**src/rtl/pipe_stage_elastic_if.sv**
```systemverilog
// rtl/pipe_stage_elastic_if.sv - valid/ready bundle carrying data and control for pipe_stage_elastic
interface pipe_stage_elastic_if #(
  parameter int DATA_WIDTH = 16,
  parameter int CTRL_WIDTH = 8
);
  logic                  valid;
  logic                  ready;
  logic [DATA_WIDTH-1:0] data;
  logic [CTRL_WIDTH-1:0] ctrl;

  // Producer side: offers entries, observes ready
  modport master (
    output valid,
    output data,
    output ctrl,
    input  ready
  );

  // Consumer side: receives entries, drives ready
  modport slave (
    input  valid,
    input  data,
    input  ctrl,
    output ready
  );
endinterface

```
**src/rtl/pipe_stage_elastic.sv**
```systemverilog
// rtl/pipe_stage_elastic.sv - elastic pipeline stage register; PIPE_STAGE_SKID_EN adds a registered-ready skid entry
module pipe_stage_elastic #(
  parameter int DATA_WIDTH = 16,
  parameter int CTRL_WIDTH = 8,
  parameter int CNT_WIDTH  = 16
) (
  input  logic                 clk,
  input  logic                 rst,
  input  logic                 flush,
  pipe_stage_elastic_if.slave  up,
  pipe_stage_elastic_if.master dn,
  output logic [CNT_WIDTH-1:0] stall_cnt
);

  typedef enum logic [1:0] {
    EMPTY = 2'b00,
    ONE   = 2'b01,
    FULL  = 2'b10
  } state_t;

  state_t                state;
  state_t                state_nx;
  logic [DATA_WIDTH-1:0] main_data;
  logic [CTRL_WIDTH-1:0] main_ctrl;
  logic                  holding;
  logic                  pop;
  logic                  accept;
  logic                  ready_int;
  logic                  load_main_in;

  assign holding = (state != EMPTY);
  assign pop     = holding && dn.ready;
  assign accept  = up.valid && ready_int && !flush;

`ifdef PIPE_STAGE_SKID_EN
  logic [DATA_WIDTH-1:0] skid_data;
  logic [CTRL_WIDTH-1:0] skid_ctrl;
  logic                  load_skid;
  logic                  load_main_skid;
  logic                  ready_q;

  // Registered ready: low only while the next state is FULL, so out_ready never reaches in_ready
  always_ff @(posedge clk) begin
    if (rst) begin
      ready_q <= 1'b1;
    end else begin
      ready_q <= (state_nx != FULL);
    end
  end

  // Reset masks the registered value so nothing is taken while rst is high
  assign ready_int = ready_q && !rst;
`else
  // Without a skid entry the stage can only take a new entry if the held one leaves this cycle
  assign ready_int = !rst && (!holding || dn.ready);
`endif

  // State register
  always_ff @(posedge clk) begin
    if (rst) begin
      state <= EMPTY;
    end else begin
      state <= state_nx;
    end
  end

  // Next-state and storage load selection; flush overrides everything and drops the input
  always_comb begin
    state_nx     = state;
    load_main_in = 1'b0;
`ifdef PIPE_STAGE_SKID_EN
    load_skid      = 1'b0;
    load_main_skid = 1'b0;
`endif
    case (state)
      EMPTY: begin
        if (accept) begin
          state_nx     = ONE;
          load_main_in = 1'b1;
        end
      end
      ONE: begin
        if (accept && pop) begin
          load_main_in = 1'b1;
        end else if (pop) begin
          state_nx = EMPTY;
        end
`ifdef PIPE_STAGE_SKID_EN
        else if (accept) begin
          state_nx  = FULL;
          load_skid = 1'b1;
        end
`endif
      end
`ifdef PIPE_STAGE_SKID_EN
      FULL: begin
        if (pop) begin
          state_nx       = ONE;
          load_main_skid = 1'b1;
        end
      end
`endif
      default: begin
        state_nx = EMPTY;
      end
    endcase
    if (flush) begin
      state_nx     = EMPTY;
      load_main_in = 1'b0;
`ifdef PIPE_STAGE_SKID_EN
      load_skid      = 1'b0;
      load_main_skid = 1'b0;
`endif
    end
  end

  // Outputs: control forced to zero on bubbles so no write-enable or halt leaks downstream
  always_comb begin
    dn.valid = holding;
    dn.data  = main_data;
    dn.ctrl  = holding ? main_ctrl : '0;
    up.ready = ready_int;
  end

  // Entry storage; main keeps its stale data when emptied or flushed
  always_ff @(posedge clk) begin
    if (rst) begin
      main_data <= '0;
      main_ctrl <= '0;
`ifdef PIPE_STAGE_SKID_EN
      skid_data <= '0;
      skid_ctrl <= '0;
`endif
    end else begin
      if (load_main_in) begin
        main_data <= up.data;
        main_ctrl <= up.ctrl;
      end
`ifdef PIPE_STAGE_SKID_EN
      else if (load_main_skid) begin
        main_data <= skid_data;
        main_ctrl <= skid_ctrl;
      end
      if (load_skid) begin
        skid_data <= up.data;
        skid_ctrl <= up.ctrl;
      end
`endif
    end
  end

  // Back-pressure counter: saturates, cleared only by reset (flush leaves it alone)
  always_ff @(posedge clk) begin
    if (rst) begin
      stall_cnt <= '0;
    end else if (holding && !dn.ready && (stall_cnt != {CNT_WIDTH{1'b1}})) begin
      stall_cnt <= stall_cnt + CNT_WIDTH'(1);
    end
  end

endmodule

```
**src/flat_wrapper.sv**
```systemverilog
// flat-port wrapper written by rule: the top's interface ports become plain ports
module pipe_stage_elastic_flat 
#(
  parameter int DATA_WIDTH = 16,
  parameter int CTRL_WIDTH = 8,
  parameter int CNT_WIDTH  = 16
)
  (clk, rst, flush, stall_cnt, up_valid, up_data, up_ctrl, up_ready, dn_valid, dn_data, dn_ctrl, dn_ready);
  pipe_stage_elastic_if #(.DATA_WIDTH(DATA_WIDTH), .CTRL_WIDTH(CTRL_WIDTH)) up_i ();
  pipe_stage_elastic_if #(.DATA_WIDTH(DATA_WIDTH), .CTRL_WIDTH(CTRL_WIDTH)) dn_i ();
  input  logic clk;
  input  logic rst;
  input  logic flush;
  output logic [CNT_WIDTH-1:0] stall_cnt;
  input wire logic [$bits(up_i.valid)-1:0] up_valid;
  input wire logic [$bits(up_i.data)-1:0] up_data;
  input wire logic [$bits(up_i.ctrl)-1:0] up_ctrl;
  output wire logic [$bits(up_i.ready)-1:0] up_ready;
  output wire logic [$bits(dn_i.valid)-1:0] dn_valid;
  output wire logic [$bits(dn_i.data)-1:0] dn_data;
  output wire logic [$bits(dn_i.ctrl)-1:0] dn_ctrl;
  input wire logic [$bits(dn_i.ready)-1:0] dn_ready;
  assign up_i.valid = up_valid;
  assign up_i.data = up_data;
  assign up_i.ctrl = up_ctrl;
  assign up_ready = up_i.ready;
  assign dn_valid = dn_i.valid;
  assign dn_data = dn_i.data;
  assign dn_ctrl = dn_i.ctrl;
  assign dn_i.ready = dn_ready;
  pipe_stage_elastic #(.DATA_WIDTH(DATA_WIDTH), .CTRL_WIDTH(CTRL_WIDTH), .CNT_WIDTH(CNT_WIDTH)) u_core (.clk(clk), .rst(rst), .flush(flush), .up(up_i), .dn(dn_i), .stall_cnt(stall_cnt));
endmodule
```
**config.mk**
```make
export PLATFORM = ihp-sg13g2
export DESIGN_NAME = pipe_stage_elastic_flat
export DESIGN_NICKNAME = d
export VERILOG_FILES = /design/src/rtl/pipe_stage_elastic_if.sv /design/src/rtl/pipe_stage_elastic.sv /design/src/flat_wrapper.sv
export SDC_FILE = /design/constraint.sdc
export NUM_CORES = 1
export LEC_CHECK = 0
export BUFFER_PORTS_ARGS = -buffer_cell sg13g2_buf_2
export CORE_UTILIZATION = 39
export CTS_BUF_LIST = sg13g2_buf_16
export DETAILED_ROUTE_END_ITERATION = 8
export SLEW_MARGIN = 15
export SYNTH_ARGS = -nofsm -noshare
export SYNTH_HDL_FRONTEND = slang
export SYNTH_SLANG_ARGS = --single-unit
```
**constraint.sdc**
```tcl
create_clock -name clk -period 2.3 [get_ports clk]
set_input_delay 0.23 -clock clk [delete_from_list [all_inputs] [get_ports clk]]
set_output_delay 0.23 -clock clk [all_outputs]
set_load 0.01 [all_outputs]
```
**ihp-sg13g2_excerpts/config.mk**
```make
# Excerpt of ihp-sg13g2/config.mk
# The design's config.mk overrides what is set with ?=.
export DONT_USE_CELLS += \
sg13g2_lgcp_1 \
sg13g2_sighold \
sg13g2_slgcp_1 \
sg13g2_dfrbp_2
export CORE_MARGIN ?= 17.5
export PLACE_DENSITY ?= 0.65
export MIN_ROUTING_LAYER    ?= Metal2
export MAX_ROUTING_LAYER    ?= Metal5
```
**ihp-sg13g2_excerpts/tech.lef**
```lef
# Excerpt of ihp-sg13g2/lef/sg13g2_tech.lef
LAYER Metal2
  TYPE ROUTING ;
  DIRECTION VERTICAL ;
  PITCH 0.48 ;
  WIDTH 0.20 ;
END Metal2
LAYER Metal3
  TYPE ROUTING ;
  DIRECTION HORIZONTAL ;
  PITCH 0.42 ;
  WIDTH 0.20 ;
END Metal3
LAYER Metal4
  TYPE ROUTING ;
  DIRECTION VERTICAL ;
  PITCH 0.48 ;
  WIDTH 0.20 ;
END Metal4
LAYER Metal5
  TYPE ROUTING ;
  DIRECTION HORIZONTAL ;
  PITCH 0.42 ;
  WIDTH 0.20 ;
END Metal5
# Excerpt of ihp-sg13g2/lef/sg13g2_stdcell.lef
SITE CoreSite
  CLASS CORE ;
  SIZE 0.48 BY 3.78 ;
END CoreSite
```
**ihp-sg13g2_excerpts/setRC.tcl**
```tcl
# Excerpt of ihp-sg13g2/setRC.tcl
# kohm/um and pF/um, for estimates until the routed wires are extracted.
set_layer_rc -layer Metal2 -resistance 2.53519E-03 -capacitance 1.69121E-04
set_layer_rc -layer Metal3 -resistance 1.54329E-03 -capacitance 1.82832E-04
set_layer_rc -layer Metal4 -resistance 6.31424E-04 -capacitance 1.66454E-04
set_layer_rc -layer Metal5 -resistance 6.84051E-04 -capacitance 8.57431E-05
set_wire_rc -signal -resistance 2.07259E-03 -capacitance 1.73072E-04
set_wire_rc -clock -resistance 2.48603E-03 -capacitance 1.44812E-04
```
**ihp-sg13g2_excerpts/cells.lib**
```liberty
/* Parts of the Liberty data used for synthesis and timing (excerpt, values as in the source). It
   holds, for a selection of cell families, the type with the most instances after synthesis of run
   1. It also covers part of the worst setup path after synthesis of run 1. Delay tables are given
   for some arcs of that path, cut to the rows and columns near its slews and loads. The other
   tables are samples, cut to their first index points. Other cells, attributes and tables are
   omitted. */
/* ihp-sg13g2/lib/sg13g2_stdcell_typ_1p20V_25C.lib */
library (sg13g2_stdcell_typ_1p20V_25C) {
  delay_model : table_lookup;
  capacitive_load_unit (1,pf);
  leakage_power_unit : "1pW";
  time_unit : "1ns";
  voltage_unit : "1V";
  input_threshold_pct_fall : 50;
  input_threshold_pct_rise : 50;
  nom_temperature : 25;
  nom_voltage : 1.2;
  output_threshold_pct_fall : 50;
  output_threshold_pct_rise : 50;
  slew_lower_threshold_pct_fall : 20;
  slew_lower_threshold_pct_rise : 20;
  slew_upper_threshold_pct_fall : 80;
  slew_upper_threshold_pct_rise : 80;
  operating_conditions (sg13g2_stdcell_typ_1p20V_25C) {
    process : 1;
    temperature : 25;
    voltage : 1.2;
  }
  power_lut_template (POWER_7x7ds1) {
    variable_1 : input_transition_time;
    variable_2 : total_output_net_capacitance;
  }
  lu_table_template (TIMING_DELAY_7x7ds1) {
    variable_1 : input_net_transition;
    variable_2 : total_output_net_capacitance;
  }
  power_lut_template (passive_POWER_7x1ds1) {
    variable_1 : input_transition_time;
  }
  cell (sg13g2_a21oi_1) {
    area : 9.072;
    cell_leakage_power : 114.477;
    pin (Y) {
      direction : "output";
      function : "!((A1*A2)+B1)";
    }
    pin (A1) {
      direction : "input";
      capacitance : 0.00301392;
    }
    pin (A2) {
      direction : "input";
      capacitance : 0.00304949;
    }
    pin (B1) {
      direction : "input";
      capacitance : 0.00287829;
    }
  }
  cell (sg13g2_and3_1) {
    area : 12.7008;
    pin (X) {
      direction : "output";
      function : "(A*B*C)";
      timing () {
        related_pin : "B";
        timing_sense : positive_unate;
        timing_type : combinational;
        cell_rise (TIMING_DELAY_7x7ds1) {
          index_1 ("0.0966, 0.174, 0.3294");
          index_2 ("0.001, 0.0234, 0.039");
          values ( \
            "0.129781, 0.205969, 0.250111", \
            "0.152556, 0.230409, 0.27465", \
            "0.186527, 0.267492, 0.311633" \
          );
        }
      }
    }
    pin (A) {
      direction : "input";
      capacitance : 0.00253572;
    }
    pin (B) {
      direction : "input";
      capacitance : 0.00251441;
    }
    pin (C) {
      direction : "input";
      capacitance : 0.00252248;
    }
  }
  cell (sg13g2_buf_8) {
    area : 23.5872;
    pin (X) {
      direction : "output";
      function : "A";
      timing () {
        related_pin : "A";
        timing_sense : positive_unate;
        timing_type : combinational;
        cell_rise (TIMING_DELAY_7x7ds1) {
          index_1 ("0.0186, 0.0966");
          index_2 ("0.001, 0.1872");
          values ( \
            "0.0558704, 0.128711", \
            "0.0936785, 0.167695" \
          );
        }
      }
    }
    pin (A) {
      direction : "input";
      capacitance : 0.00856578;
    }
  }
  cell (sg13g2_dfrbpq_1) {
    area : 48.9888;
    cell_leakage_power : 510.516;
    pin (Q) {
      direction : "output";
      function : "IQ";
      timing () {
        related_pin : "CLK";
        timing_sense : non_unate;
        timing_type : rising_edge;
        cell_rise (TIMING_DELAY_7x7ds1) {
          index_1 ("0.0186, 0.0966");
          index_2 ("0.001, 0.0234, 0.039");
          values ( \
            "0.156312, 0.221556, 0.264872", \
            "0.193883, 0.259702, 0.303134" \
          );
        }
      }
    }
    pin (CLK) {
      direction : "input";
      capacitance : 0.00276968;
      internal_power () {
        rise_power (passive_POWER_7x1ds1) {
          index_1 ("0.0186, 0.0966");
          values ( \
            "0.0110468, 0.0106605" \
          );
        }
      }
    }
    pin (D) {
      direction : "input";
      capacitance : 0.00141962;
    }
    pin (RESET_B) {
      direction : "input";
      capacitance : 0.00508666;
    }
    ff (IQ,IQN) {
      clear : "RESET_B'";
      clocked_on : "CLK";
      next_state : "D";
    }
  }
  cell (sg13g2_nand2_1) {
    area : 7.2576;
    cell_leakage_power : 81.2456;
    pin (Y) {
      direction : "output";
      function : "!(A*B)";
      internal_power () {
        related_pin : "B";
        rise_power (POWER_7x7ds1) {
          index_1 ("0.0186, 0.0966, 0.174");
          index_2 ("0.001, 0.0234, 0.039");
          values ( \
            "0.00191815, 0.00206323, 0.00203896", \
            "0.00176814, 0.00192937, 0.00193448", \
            "0.00188254, 0.00186873, 0.00190522" \
          );
        }
      }
    }
    pin (A) {
      direction : "input";
      capacitance : 0.00288593;
    }
    pin (B) {
      direction : "input";
      capacitance : 0.00297812;
    }
  }
  cell (sg13g2_nand2b_1) {
    area : 9.072;
    pin (Y) {
      direction : "output";
      function : "!(!A_N*B)";
      timing () {
        related_pin : "B";
        timing_sense : negative_unate;
        timing_type : combinational;
        cell_fall (TIMING_DELAY_7x7ds1) {
          index_1 ("0.0186, 0.0966");
          index_2 ("0.001, 0.0234, 0.039");
          values ( \
            "0.0378554, 0.132506, 0.196462", \
            "0.0611691, 0.167966, 0.232847" \
          );
        }
      }
    }
    pin (A_N) {
      direction : "input";
      capacitance : 0.00224218;
    }
    pin (B) {
      direction : "input";
      capacitance : 0.00302537;
    }
  }
  cell (sg13g2_nor2_1) {
    area : 7.2576;
    cell_leakage_power : 82.9235;
    pin (Y) {
      direction : "output";
      function : "!(A+B)";
    }
    pin (A) {
      direction : "input";
      capacitance : 0.00304068;
    }
    pin (B) {
      direction : "input";
      capacitance : 0.00291906;
    }
  }
  cell (sg13g2_nor4_2) {
    area : 21.7728;
    pin (Y) {
      direction : "output";
      function : "!(A+B+C+D)";
      timing () {
        related_pin : "A";
        timing_sense : negative_unate;
        timing_type : combinational;
        cell_rise (TIMING_DELAY_7x7ds1) {
          index_1 ("0.0186, 0.0966");
          index_2 ("0.001, 0.0468");
          values ( \
            "0.111204, 0.386114", \
            "0.13666, 0.41212" \
          );
        }
      }
    }
    pin (A) {
      direction : "input";
      capacitance : 0.00575888;
    }
    pin (B) {
      direction : "input";
      capacitance : 0.00571716;
    }
    pin (C) {
      direction : "input";
      capacitance : 0.00567206;
    }
    pin (D) {
      direction : "input";
      capacitance : 0.00553397;
    }
  }
}
```
Use of the excerpt's cells after synthesis of run 1:

Cells by type
* nand2_1: count 52, total area 377.4 sq um
* dfrbpq_1: count 41, total area 2008.5 sq um
* a21oi_1: count 28, total area 254.0 sq um
* nor2_1: count 11, total area 79.8 sq um
* and3_1: count 4, total area 50.8 sq um
* nand2b_1: count 2, total area 18.1 sq um
* buf_8: count 1, total area 23.6 sq um
* nor4_2: count 1, total area 21.8 sq um
* other types (22): count 85, total area 823.7 sq um
* total: count 225, total area 3657.8 sq um

Cell delays on the worst setup path before layout of run 1:

No wires, ideal clock.

* path kind: flip-flop to flip-flop
* clock arrival at the launching flip-flop: 0.0000 ns

Arcs
* dfrbpq_1: pins CLK to Q, transitions rise to rise, input slew 0.0000 ns, load capacitance 0.0187 pF, arc delay 0.1988 ns, output arrival 0.1988 ns
* buf_8: pins A to X, transitions rise to rise, input slew 0.0851 ns, load capacitance 0.0266 pF, arc delay 0.0983 ns, output arrival 0.2971 ns
* nand2b_1: pins B to Y, transitions rise to fall, input slew 0.0297 ns, load capacitance 0.0036 pF, arc delay 0.0521 ns, output arrival 0.3492 ns
* buf_4: pins A to X, transitions fall to fall, input slew 0.0366 ns, load capacitance 0.0308 pF, arc delay 0.0918 ns, output arrival 0.4410 ns
* nor4_2: pins A to Y, transitions fall to rise, input slew 0.0385 ns, load capacitance 0.0149 pF, arc delay 0.2012 ns, output arrival 0.6422 ns
* and3_1: pins B to X, transitions rise to rise, input slew 0.1984 ns, load capacitance 0.0081 pF, arc delay 0.1827 ns, output arrival 0.8249 ns
* mux2_1: pins S to X, transitions rise to fall, input slew 0.0548 ns, load capacitance 0.0014 pF, arc delay 0.1554 ns, output arrival 0.9803 ns

* data arrival time: 0.9803 ns
* required time: 2.1782 ns
* path slack: 1.1980 ns

==> flow_summary.ini, run 1 <==
[run_status]
status = finished, final reports clean

[timing]
period_share = 0.549
final_max_slew_viol_count = 0
fin_ws_ns = 1.04
final.setup.tns_ns = 0
tightest_slew_ns = 0.342
fin_hold_ws_ns = 0.240
fmax_mhz = 792
max_slew_margin = 0.864
post-route-min-period_ns = 1.26
drv_fanout = 0
setup_violations = 0
clock_skew_ns = 0.00208
hold_viol = 0
rsz0062_at_grt = false

[drt]
vias = 1746
antenna_left = 0
drc_errors = 0
avgViaCountPerCell = 4.97
drt-metal2-wl_mm = 4.50
wl_metal4_um = 22
routed-wl-metal3_mm = 3.09
first_iter_violations = 144
avgRoutedWirePerCell_um = 21.7
drt_first_pass_iters = 4
wirelength_mm = 7.61

[power]
total_leakage_power_nw = 279
powerDensity_mw_per_mm2 = 378
ir_worst_vdd_mv = 3.40

[logic_synthesis]
synthTopCellsByArea = dfrbpq_1, nand2_1, a21oi_1
synth_cell_types = 30
synthCells = 225
synth_compound_gate_area_share = 0.0927
synth_warnings = 1
ys.flop_type = dfrbpq_1
ys_seq_area_frac = 0.549
yosys.area.top_type = dfrbpq_1
netlist_area_sq_mm = 0.00366
synthMuxAreaShare = 0.0149
synth-simple-area-share = 0.291
avgSynthCellArea_sq_um = 16.3
synth_comb_area_leader = simple AND/OR/NAND/NOR gates
synth.top_cell.area_share = 0.549
synth_seq_cells = 41
synthXorXnorAreaFrac = 0.00397

[cells_and_area]
final.fill_count = 541
regArea_sq_mm = 0.00201
drive_gt1_frac = 0.231
nets = 375
area_growth_pct = 36.7
final_area_sq_mm = 0.00500
multi_input_area_sq_mm = 0.00147
antenna_cells = 0

[clock_network]
cts_buffers = 9
htreeDepth = 3
clk_latency_ns = 0.16
cts-root-buf = buf_16
clk_pin_slew_ns = 0.02
cts_tree = done
postCtsSetupRepairBufs = 0
cts_sinks = 41
cts_hold_buf = 0
cts_resized = 0
cts_buffer_depth = 2

[placement]
dpl.hpwl_mm = 6.09
dp_slack_ns = 0.942
gp_congestion = 0.486
port_buffers = 70
placed_area_sq_mm = 0.00455

[global_routing]
grt_first_pass_wirelength_mm = 11.9
antenna_found_initial = 0
grt_pass1_vias = 1838
gr-total-overflow = 0
track_usage = 0.0621
grt_start_max_net_pins = 9

[worst_setup_path]
cp.required_ns = 2.34
crit_fanout = 6
cp.arrival_ns = 1.30
crit_path_end_kind = register
crit_slowest_cell = nor4_2
cpPeakStageDelay_ns = 0.30
worstSetupStartpointType = register
cp_cell_sequence = nand4_1, nor4_2, and3_1, mux2_1
critical_path_class = register to register

[floorplanning]
initial_core_util = 0.401
n_tap_cell = 0
coreArea_sq_mm = 0.00912
ioPinCount = 71
rows = 25
die-area_sq_mm = 0.0174
die_h_um = 132
die_w_um = 132

[worst_hold_path]
min_path_type = input pin to register

[run]
drv_cap = 0
==> synth_stat cells, types with 4 or more instances <==
| library cell | instances |
|---|---|
| nand2_1 | 52 |
| buf_1 | 9 |
| and2_1 | 10 |
| nor2_1 | 11 |
| dfrbpq_1 | 41 |
| o21ai_1 | 5 |
| nor2b_1 | 7 |
| a21oi_1 | 28 |
| inv_1 | 7 |
| nand4_1 | 5 |
| and3_1 | 4 |
| nor3_1 | 8 |
| nand3_1 | 11 |
==> state kept, by name, summed over array words and instances (netlist names) <==
name              count
u_core.main_ctrl      8
u_core.stall_cnt     16
u_core.dn.data       16
u_core.state          1
==> layout make-up <==
class | count | area share
flip-flops and latches | 41 | 0.402
clock inverters | 7 | 0.00762
multi-input cells | 162 | 0.295
tie cells | 41 | 0.0595
clock buffers | 9 | 0.0816
inverters | 7 | 0.00762
repair buffers | 84 | 0.147
==> cells by family (layout without fill, tap and decap cells) <==
| logic type | Yosys count | count (layout) |
|---|---|---|
| other cells | 1 | 41 |
| flops | 41 | 41 |
| simple gates | 122 | 122 |
| xor+xnor | 1 | 1 |
| compound gates | 36 | 36 |
| mux | 3 | 3 |
| buf+inv | 21 | 107 |
==> per-layer routing <==
layer,GRT usage,part of all wire
Metal4,0,0.0029
Metal2,0.170,0.59
Metal5,0,0
Metal3,0.0890,0.41
==> path summary, 6_finish.rpt <==
check / startpoint / endpoint / slack (ns) / cells after the start
setup / recovery: u_core.stall_cnt[7] / u_core.stall_cnt[11] / 1.04 / 4
hold / removal: up_ctrl[4] / u_core.main_ctrl[4] / 0.24 / 3
setup reg to reg: u_core.stall_cnt[7] / u_core.stall_cnt[11] / 1.04 / 4
hold reg to reg: u_core.main_ctrl[2] / u_core.main_ctrl[2] / 0.29 / 2
==> cells in the final DEF (no fill, tap or decap), drive strengths merged, types with 7 or more instances in the layout <==
master,synthesis,routed
buf,14,93
nand2,52,52
dfrbpq,41,41
tiehi,1,41
a21oi,28,28
inv,7,14
nor2,11,11
nand3,11,11
and2,10,10
nor3,8,8
nor2b,7,7
==> stage by stage <==
stage / utilization / instances / power, W
after detailed placement: 0.500 / 335 / 0.00108
after CTS: 0.548 / 351 / 0.00190
final: 0.548 / 351 / 0.00189
after global placement: 0.500 / 335 / 0.00108
after floorplan: - / 265 / 0.00104
after global routing: 0.548 / 351 / 0.00195
==> critical path: cells and delay by family, from the launching register on <==
| family | cells | cell delay, ns |
|---|---|---|
| mux | 1 | 0.16 |
| simple gates | 3 | 0.75 |
| flops | 1 | 0.22 |
==> power by group <==
part / switching [W] / internal, W / total, W
clock network: 0.000239 / 0.000577 / 0.000816
logic: 0.0000435 / 0.0000319 / 0.0000755
registers: 0.00000761 / 0.000990 / 0.000997
No activity file was read; power rests on OpenSTA's default activity.
==> run 2: changes to the inputs <==
==> constraint.sdc (replaced) <==
create_clock -name clk -period 1.2 [get_ports clk]
set_input_delay 0.12 -clock clk [delete_from_list [all_inputs] [get_ports clk]]
set_output_delay 0.12 -clock clk [all_outputs]
set_load 0.01 [all_outputs]
==> run 2 against run 1 <==
Against the previous run:
- critical path depth grew 1
- sequential share of layout area fell by 1.2 points
- highest routed layer unchanged
- wire length rose by 3.2%
- clock power up 91%
- die area unchanged
- critical endpoint is now u_core.stall_cnt[7]
- critical path type unchanged
==> flow_summary.ini, run 2 (synthesized netlist as in run 1, its figures left out) <==
[run_status]
status = finished, final reports clean

[global_routing]
grt_first_pass_wirelength_mm = 12.1
grt_start_max_net_pins = 9
gr-total-overflow = 0
grt_pass1_vias = 1863
track_usage = 0.0635
antenna_found_initial = 0

[drt]
avgViaCountPerCell = 4.93
drc_errors = 0
vias = 1820
avgRoutedWirePerCell_um = 21.3
wl_metal4_um = 48
drt-metal2-wl_mm = 4.69
routed-wl-metal3_mm = 3.12
first_iter_violations = 132
wirelength_mm = 7.86
top_layer = Metal4
antenna_left = 0
drt_first_pass_iters = 4

[cells_and_area]
nets = 393
final.fill_count = 543
antenna_cells = 0
area_growth_pct = 41.0
drive_gt1_frac = 0.238
final_common_cell = buf_2
mostFrequentLayoutCells = buf_2, nand2_1, dfrbpq_1, tiehi
final_area_sq_mm = 0.00516

[power]
finalPower_w = 0.00362
powerDensity_mw_per_mm2 = 701
ir_worst_vdd_mv = 8.71
power.share.clock = 0.431
pwr-share-seq = 0.528
p_int_w = 0.00307
comb_power_share = 0.041
total_leakage_power_nw = 269
p_sw_w = 0.000550
swShare = 0.152

[timing]
post-route-min-period_ns = 1.11
max_slew_margin = 0.897
rsz0062_at_grt = true
fmax_mhz = 903
setup_violations = 0
period_share = 0.923
tightest_slew_ns = 0.258
final_max_slew_viol_count = 0
drv_fanout = 0
hold_viol = 0
fin_hold_ws_ns = 0.132
clock_skew_ns = 0.00111

[worst_setup_path]
crit_path_end_kind = register
critical_path_class = register to register
crit_slowest_cell = dfrbpq_1
cp.required_ns = 1.24
crit_fanout = 5
reg2reg_to = u_core.stall_cnt[7]
cp.arrival_ns = 1.15
cpPeakStageDelay_ns = 0.22
r2r-start = u_core.stall_cnt[9]
cp_cell_sequence = nand4_1, buf_2, or3_2, and3_1, mux2_1
reg2reg_slack_ns = 0.09
worstRegToRegCells = 5
worstSetupStartpointType = register

[clock_network]
cts_sinks = 41
clk_pin_slew_ns = 0.02
clk_latency_ns = 0.16
cts-root-buf = buf_16
cts_hold_buf = 0
htreeDepth = 3
cts_tree = done
cts_buffers = 9
cts_buffer_depth = 2

[floorplanning]
die_w_um = 132
rows = 25
n_tap_cell = 0
ioPinCount = 71
die-area_sq_mm = 0.0174
die_h_um = 132
initial_core_util = 0.401
coreArea_sq_mm = 0.00912

[worst_hold_path]
hp-start = up_data[3]
whs_path_depth = 3
min_path_type = input pin to register
holdPathEnd = u_core.dn.data[3]

[placement]
dpl.hpwl_mm = 6.35
gp_congestion = 0.492
port_buffers = 70
placed_area_sq_mm = 0.00468

[run]
drv_cap = 0
-- run 2: critical path: cells and delay by family, from the launching register on --
kind                   cells  cell delay (ns)
buffers and inverters      1             0.13
flip-flops                 1             0.22
multiplexers               1             0.13
AND/OR/NAND/NOR            3             0.50
-- run 2: power by group through the flow --
stage / clock network [W] / registers (W) / logic, W
after detailed placement: 0 / 0.00192 / 0.000149
final: 0.00156 / 0.00191 / 0.000150
after global placement: 0 / 0.00192 / 0.000146
after floorplan: 0 / 0.00193 / 0.0000722
after global routing: 0.00165 / 0.00191 / 0.000169
after CTS: 0.00159 / 0.00191 / 0.000150
-- run 2: how the worst max path moves through the flow --
| stage | startpoint | endpoint | slack, ns | cells after the start |
|---|---|---|---|---|
| 2_1_floorplan | u_core.state[0] | u_core.stall_cnt[11] | 0.1 | 6 |
| 4_1_cts | u_core.stall_cnt[9] | u_core.stall_cnt[12] | 0.05 | 4 |
| 6_report | u_core.stall_cnt[9] | u_core.stall_cnt[7] | 0.09 | 5 |
| 3_3_place_gp | dn_ready | u_core.stall_cnt[12] | 0.08 | 5 |
| 5_1_grt | u_core.stall_cnt[2] | u_core.stall_cnt[12] | -0.004 | 5 |
| 3_5_place_dp | dn_ready | u_core.stall_cnt[12] | 0.04 | 5 |
-- run 2: through the flow --
| step | TNS (ns) | utilization | worst slack [ns] | std cells |
|---|---|---|---|---|
| 6_report | 0 | 0.566 | 0.0930 | 369 |
| 4_1_cts | 0 | 0.562 | 0.0467 | 368 |
| 5_1_grt | -0.00497 | 0.566 | -0.00448 | 369 |
| 3_3_place_gp | 0 | 0.513 | 0.0771 | 352 |
| 3_5_place_dp | 0 | 0.513 | 0.0354 | 352 |
| 2_1_floorplan | 0 | - | 0.0979 | 265 |
-- run 2: area by class of cell --
class                   instances  area [sq um]  share of cell area
repair buffers                102           875               0.170
tie cells                      41           298              0.0577
clock inverters                 7          38.1             0.00739
multi-input cells             162          1490               0.289
flip-flops and latches         41          2010               0.389
clock buffers                   9           408              0.0791
inverters                       7          38.1             0.00739
-- run 2: what timing repair did --
action | 4_1_cts | 5_1_grt
setup endpoints to repair | 0 | 14
resized for setup | 0 | 5
setup buffers | 0 | 1
-- run 2: routing by layer --
metal / GRT usage / vias to the layer above
Metal5: 0 / -
Metal3: 0.0858 / 11
Metal1: - / 1035
Metal2: 0.181 / 774
Metal4: 0 / 0
==> run 3: changes to the inputs <==
--- a/config.mk
+++ b/config.mk
@@ -6,6 +6,7 @@
 export NUM_CORES = 1
 export LEC_CHECK = 0
 export BUFFER_PORTS_ARGS = -buffer_cell sg13g2_buf_2
+export CORE_MARGIN = 20
 export CORE_UTILIZATION = 39
 export CTS_BUF_LIST = sg13g2_buf_16
 export DETAILED_ROUTE_END_ITERATION = 8
==> run 3 against run 2 <==
Against the previous run:
- core utilization is 2.1 points higher
- power grew 0.10%
- critical path depth down 1
- sequential share of layout area increased by 0.25 points
- final cell count decreased by 0.54%
- sequential power is essentially flat
- critical endpoint is now u_core.stall_cnt[11]
- clock skew up 0.00075 ns
- largest power group unchanged
- critical path type unchanged
- clock power barely moved
==> flow_summary.ini, run 3 (synthesized netlist as in run 1, its figures left out) <==
[run_status]
status = finished, final reports clean

[cells_and_area]
antenna_cells = 0
multi_input_area_sq_mm = 0.00147
final.fill_count = 503
drive_gt1_frac = 0.232
final_common_cell = buf_2
mostFrequentLayoutCells = buf_2, nand2_1, tiehi
regArea_sq_mm = 0.00201
nets = 391
area_growth_pct = 40.4

[global_routing]
antenna_found_initial = 0
track_usage = 0.0585
grt_first_pass_wirelength_mm = 12.3
grt_pass1_vias = 1894
grt_start_max_net_pins = 9
gr-total-overflow = 0

[timing]
period_share = 0.954
clock_skew_ns = 0.00186
tightest_slew_ns = 0.272
max_slew_margin = 0.892
fin_hold_ws_ns = 0.129
drv_fanout = 0
fmax_mhz = 874
setup_violations = 0
post-route-min-period_ns = 1.14
hold_viol = 0
fin_ws_ns = 0.0552
final_max_slew_viol_count = 0

[floorplanning]
die_w_um = 137
die_h_um = 137
rows = 24
die-area_sq_mm = 0.0187
initial_core_util = 0.418
n_tap_cell = 0
coreArea_sq_mm = 0.00875
ioPinCount = 71

[drt]
wirelength_mm = 8.00
drc_errors = 0
drt_first_pass_iters = 4
avgViaCountPerCell = 5.00
first_iter_violations = 93
vias = 1834
antenna_left = 0
avgRoutedWirePerCell_um = 21.8

[clock_network]
cts_sinks = 41
clk_pin_slew_ns = 0.02
cts-root-buf = buf_16
cts_hold_buf = 0
cts_buffers = 9
clk_latency_ns = 0.16
htreeDepth = 3
cts_buffer_depth = 2
cts_tree = done

[power]
power.share.clock = 0.431
p_int_w = 0.00307
p_sw_w = 0.000554
pwr-share-seq = 0.527
powerDensity_mw_per_mm2 = 705
swShare = 0.153
comb_power_share = 0.041
total_leakage_power_nw = 250
ir_worst_vdd_mv = 16.3

[worst_setup_path]
cp.required_ns = 1.24
cp_cell_sequence = nand4_1, nor4_2, and3_1, mux2_1
crit_family = simple AND/OR/NAND/NOR gates
crit_fanout = 5
cpPeakStageDelay_ns = 0.28
crit_path_end_kind = register
cp.arrival_ns = 1.19
worstSetupStartpointType = register
crit_slowest_cell = nor4_2
critical_path_class = register to register
path_buf_inv = 0

[worst_hold_path]
min_path_type = input pin to register

[placement]
dp_slack_ns = 0.0404
gp_congestion = 0.531
port_buffers = 70
dpl.hpwl_mm = 6.39

[run]
drv_cap = 0
==> run 3: cell count changes in the layout (fill, tap and decap cells not counted), sizes merged <==
cell,previous run,this run
buf,111,109
==> run 3: timing repair <==
item,in CTS,in global routing
setup buffers,0,2
endpoints found under the setup margin,0,5
hold endpoints to repair,0,0
resized for setup,0,2
==> run 3: routing by layer <==
layer / GRT usage / vias to the layer above / routed length, um
Metal1: - / 1033 / -
Metal2: 0.154 / 793 / 4590
Metal3: 0.0884 / 8 / 3400
Metal4: 0 / 0 / 10
Metal5: 0 / - / 0
==> run 3: layout make-up <==
cell class	instances	area share
clock buffer	9	0.0795
clock inverter	7	0.00742
inverter	7	0.00742
multi-input combinational	162	0.287
tie	41	0.0580
timing repair buffer	100	0.169
sequential	41	0.392
==> run 3: worst paths after layout <==
kind	from	to	slack, ns	cells after the start
hold reg to reg	u_core.dn.data[0]	u_core.dn.data[0]	0.29	2
setup / recovery	u_core.stall_cnt[8]	u_core.stall_cnt[11]	0.06	4
setup reg to reg	u_core.stall_cnt[8]	u_core.stall_cnt[11]	0.06	4
hold / removal	up_data[3]	u_core.dn.data[3]	0.13	3
==> run 3: worst register-to-register path: stages, from the launching register on <==
cell and delay [ns]:
dfrbpq_1 0.20, nand4_1 0.19, nor4_2 0.28, and3_1 0.20, mux2_1 0.16
==> run 3: power by group through the flow <==
stage | Clock (W) | Sequential [W] | Combinational, W
final | 0.00156 | 0.00191 | 0.000150
after global routing | 0.00164 | 0.00191 | 0.000170
after CTS | 0.00159 | 0.00191 | 0.000150
after detailed placement | 0 | 0.00192 | 0.000150
after global placement | 0 | 0.00192 | 0.000148
after floorplan | 0 | 0.00193 | 0.0000722
==> run 3: per-stage QoR <==
| stage | power, W | std cells | cell area, sq um | TNS [ns] | utilization |
|---|---|---|---|---|---|
| after floorplan | 0.00200 | 265 | 3950 | 0 | - |
| after global placement | 0.00207 | 349 | 4660 | 0 | 0.533 |
| after detailed placement | 0.00207 | 349 | 4660 | 0 | 0.533 |
| after CTS | 0.00365 | 365 | 5110 | 0 | 0.584 |
| after global routing | 0.00372 | 367 | 5130 | -0.0268 | 0.587 |
| final | 0.00362 | 367 | 5130 | 0 | 0.587 |
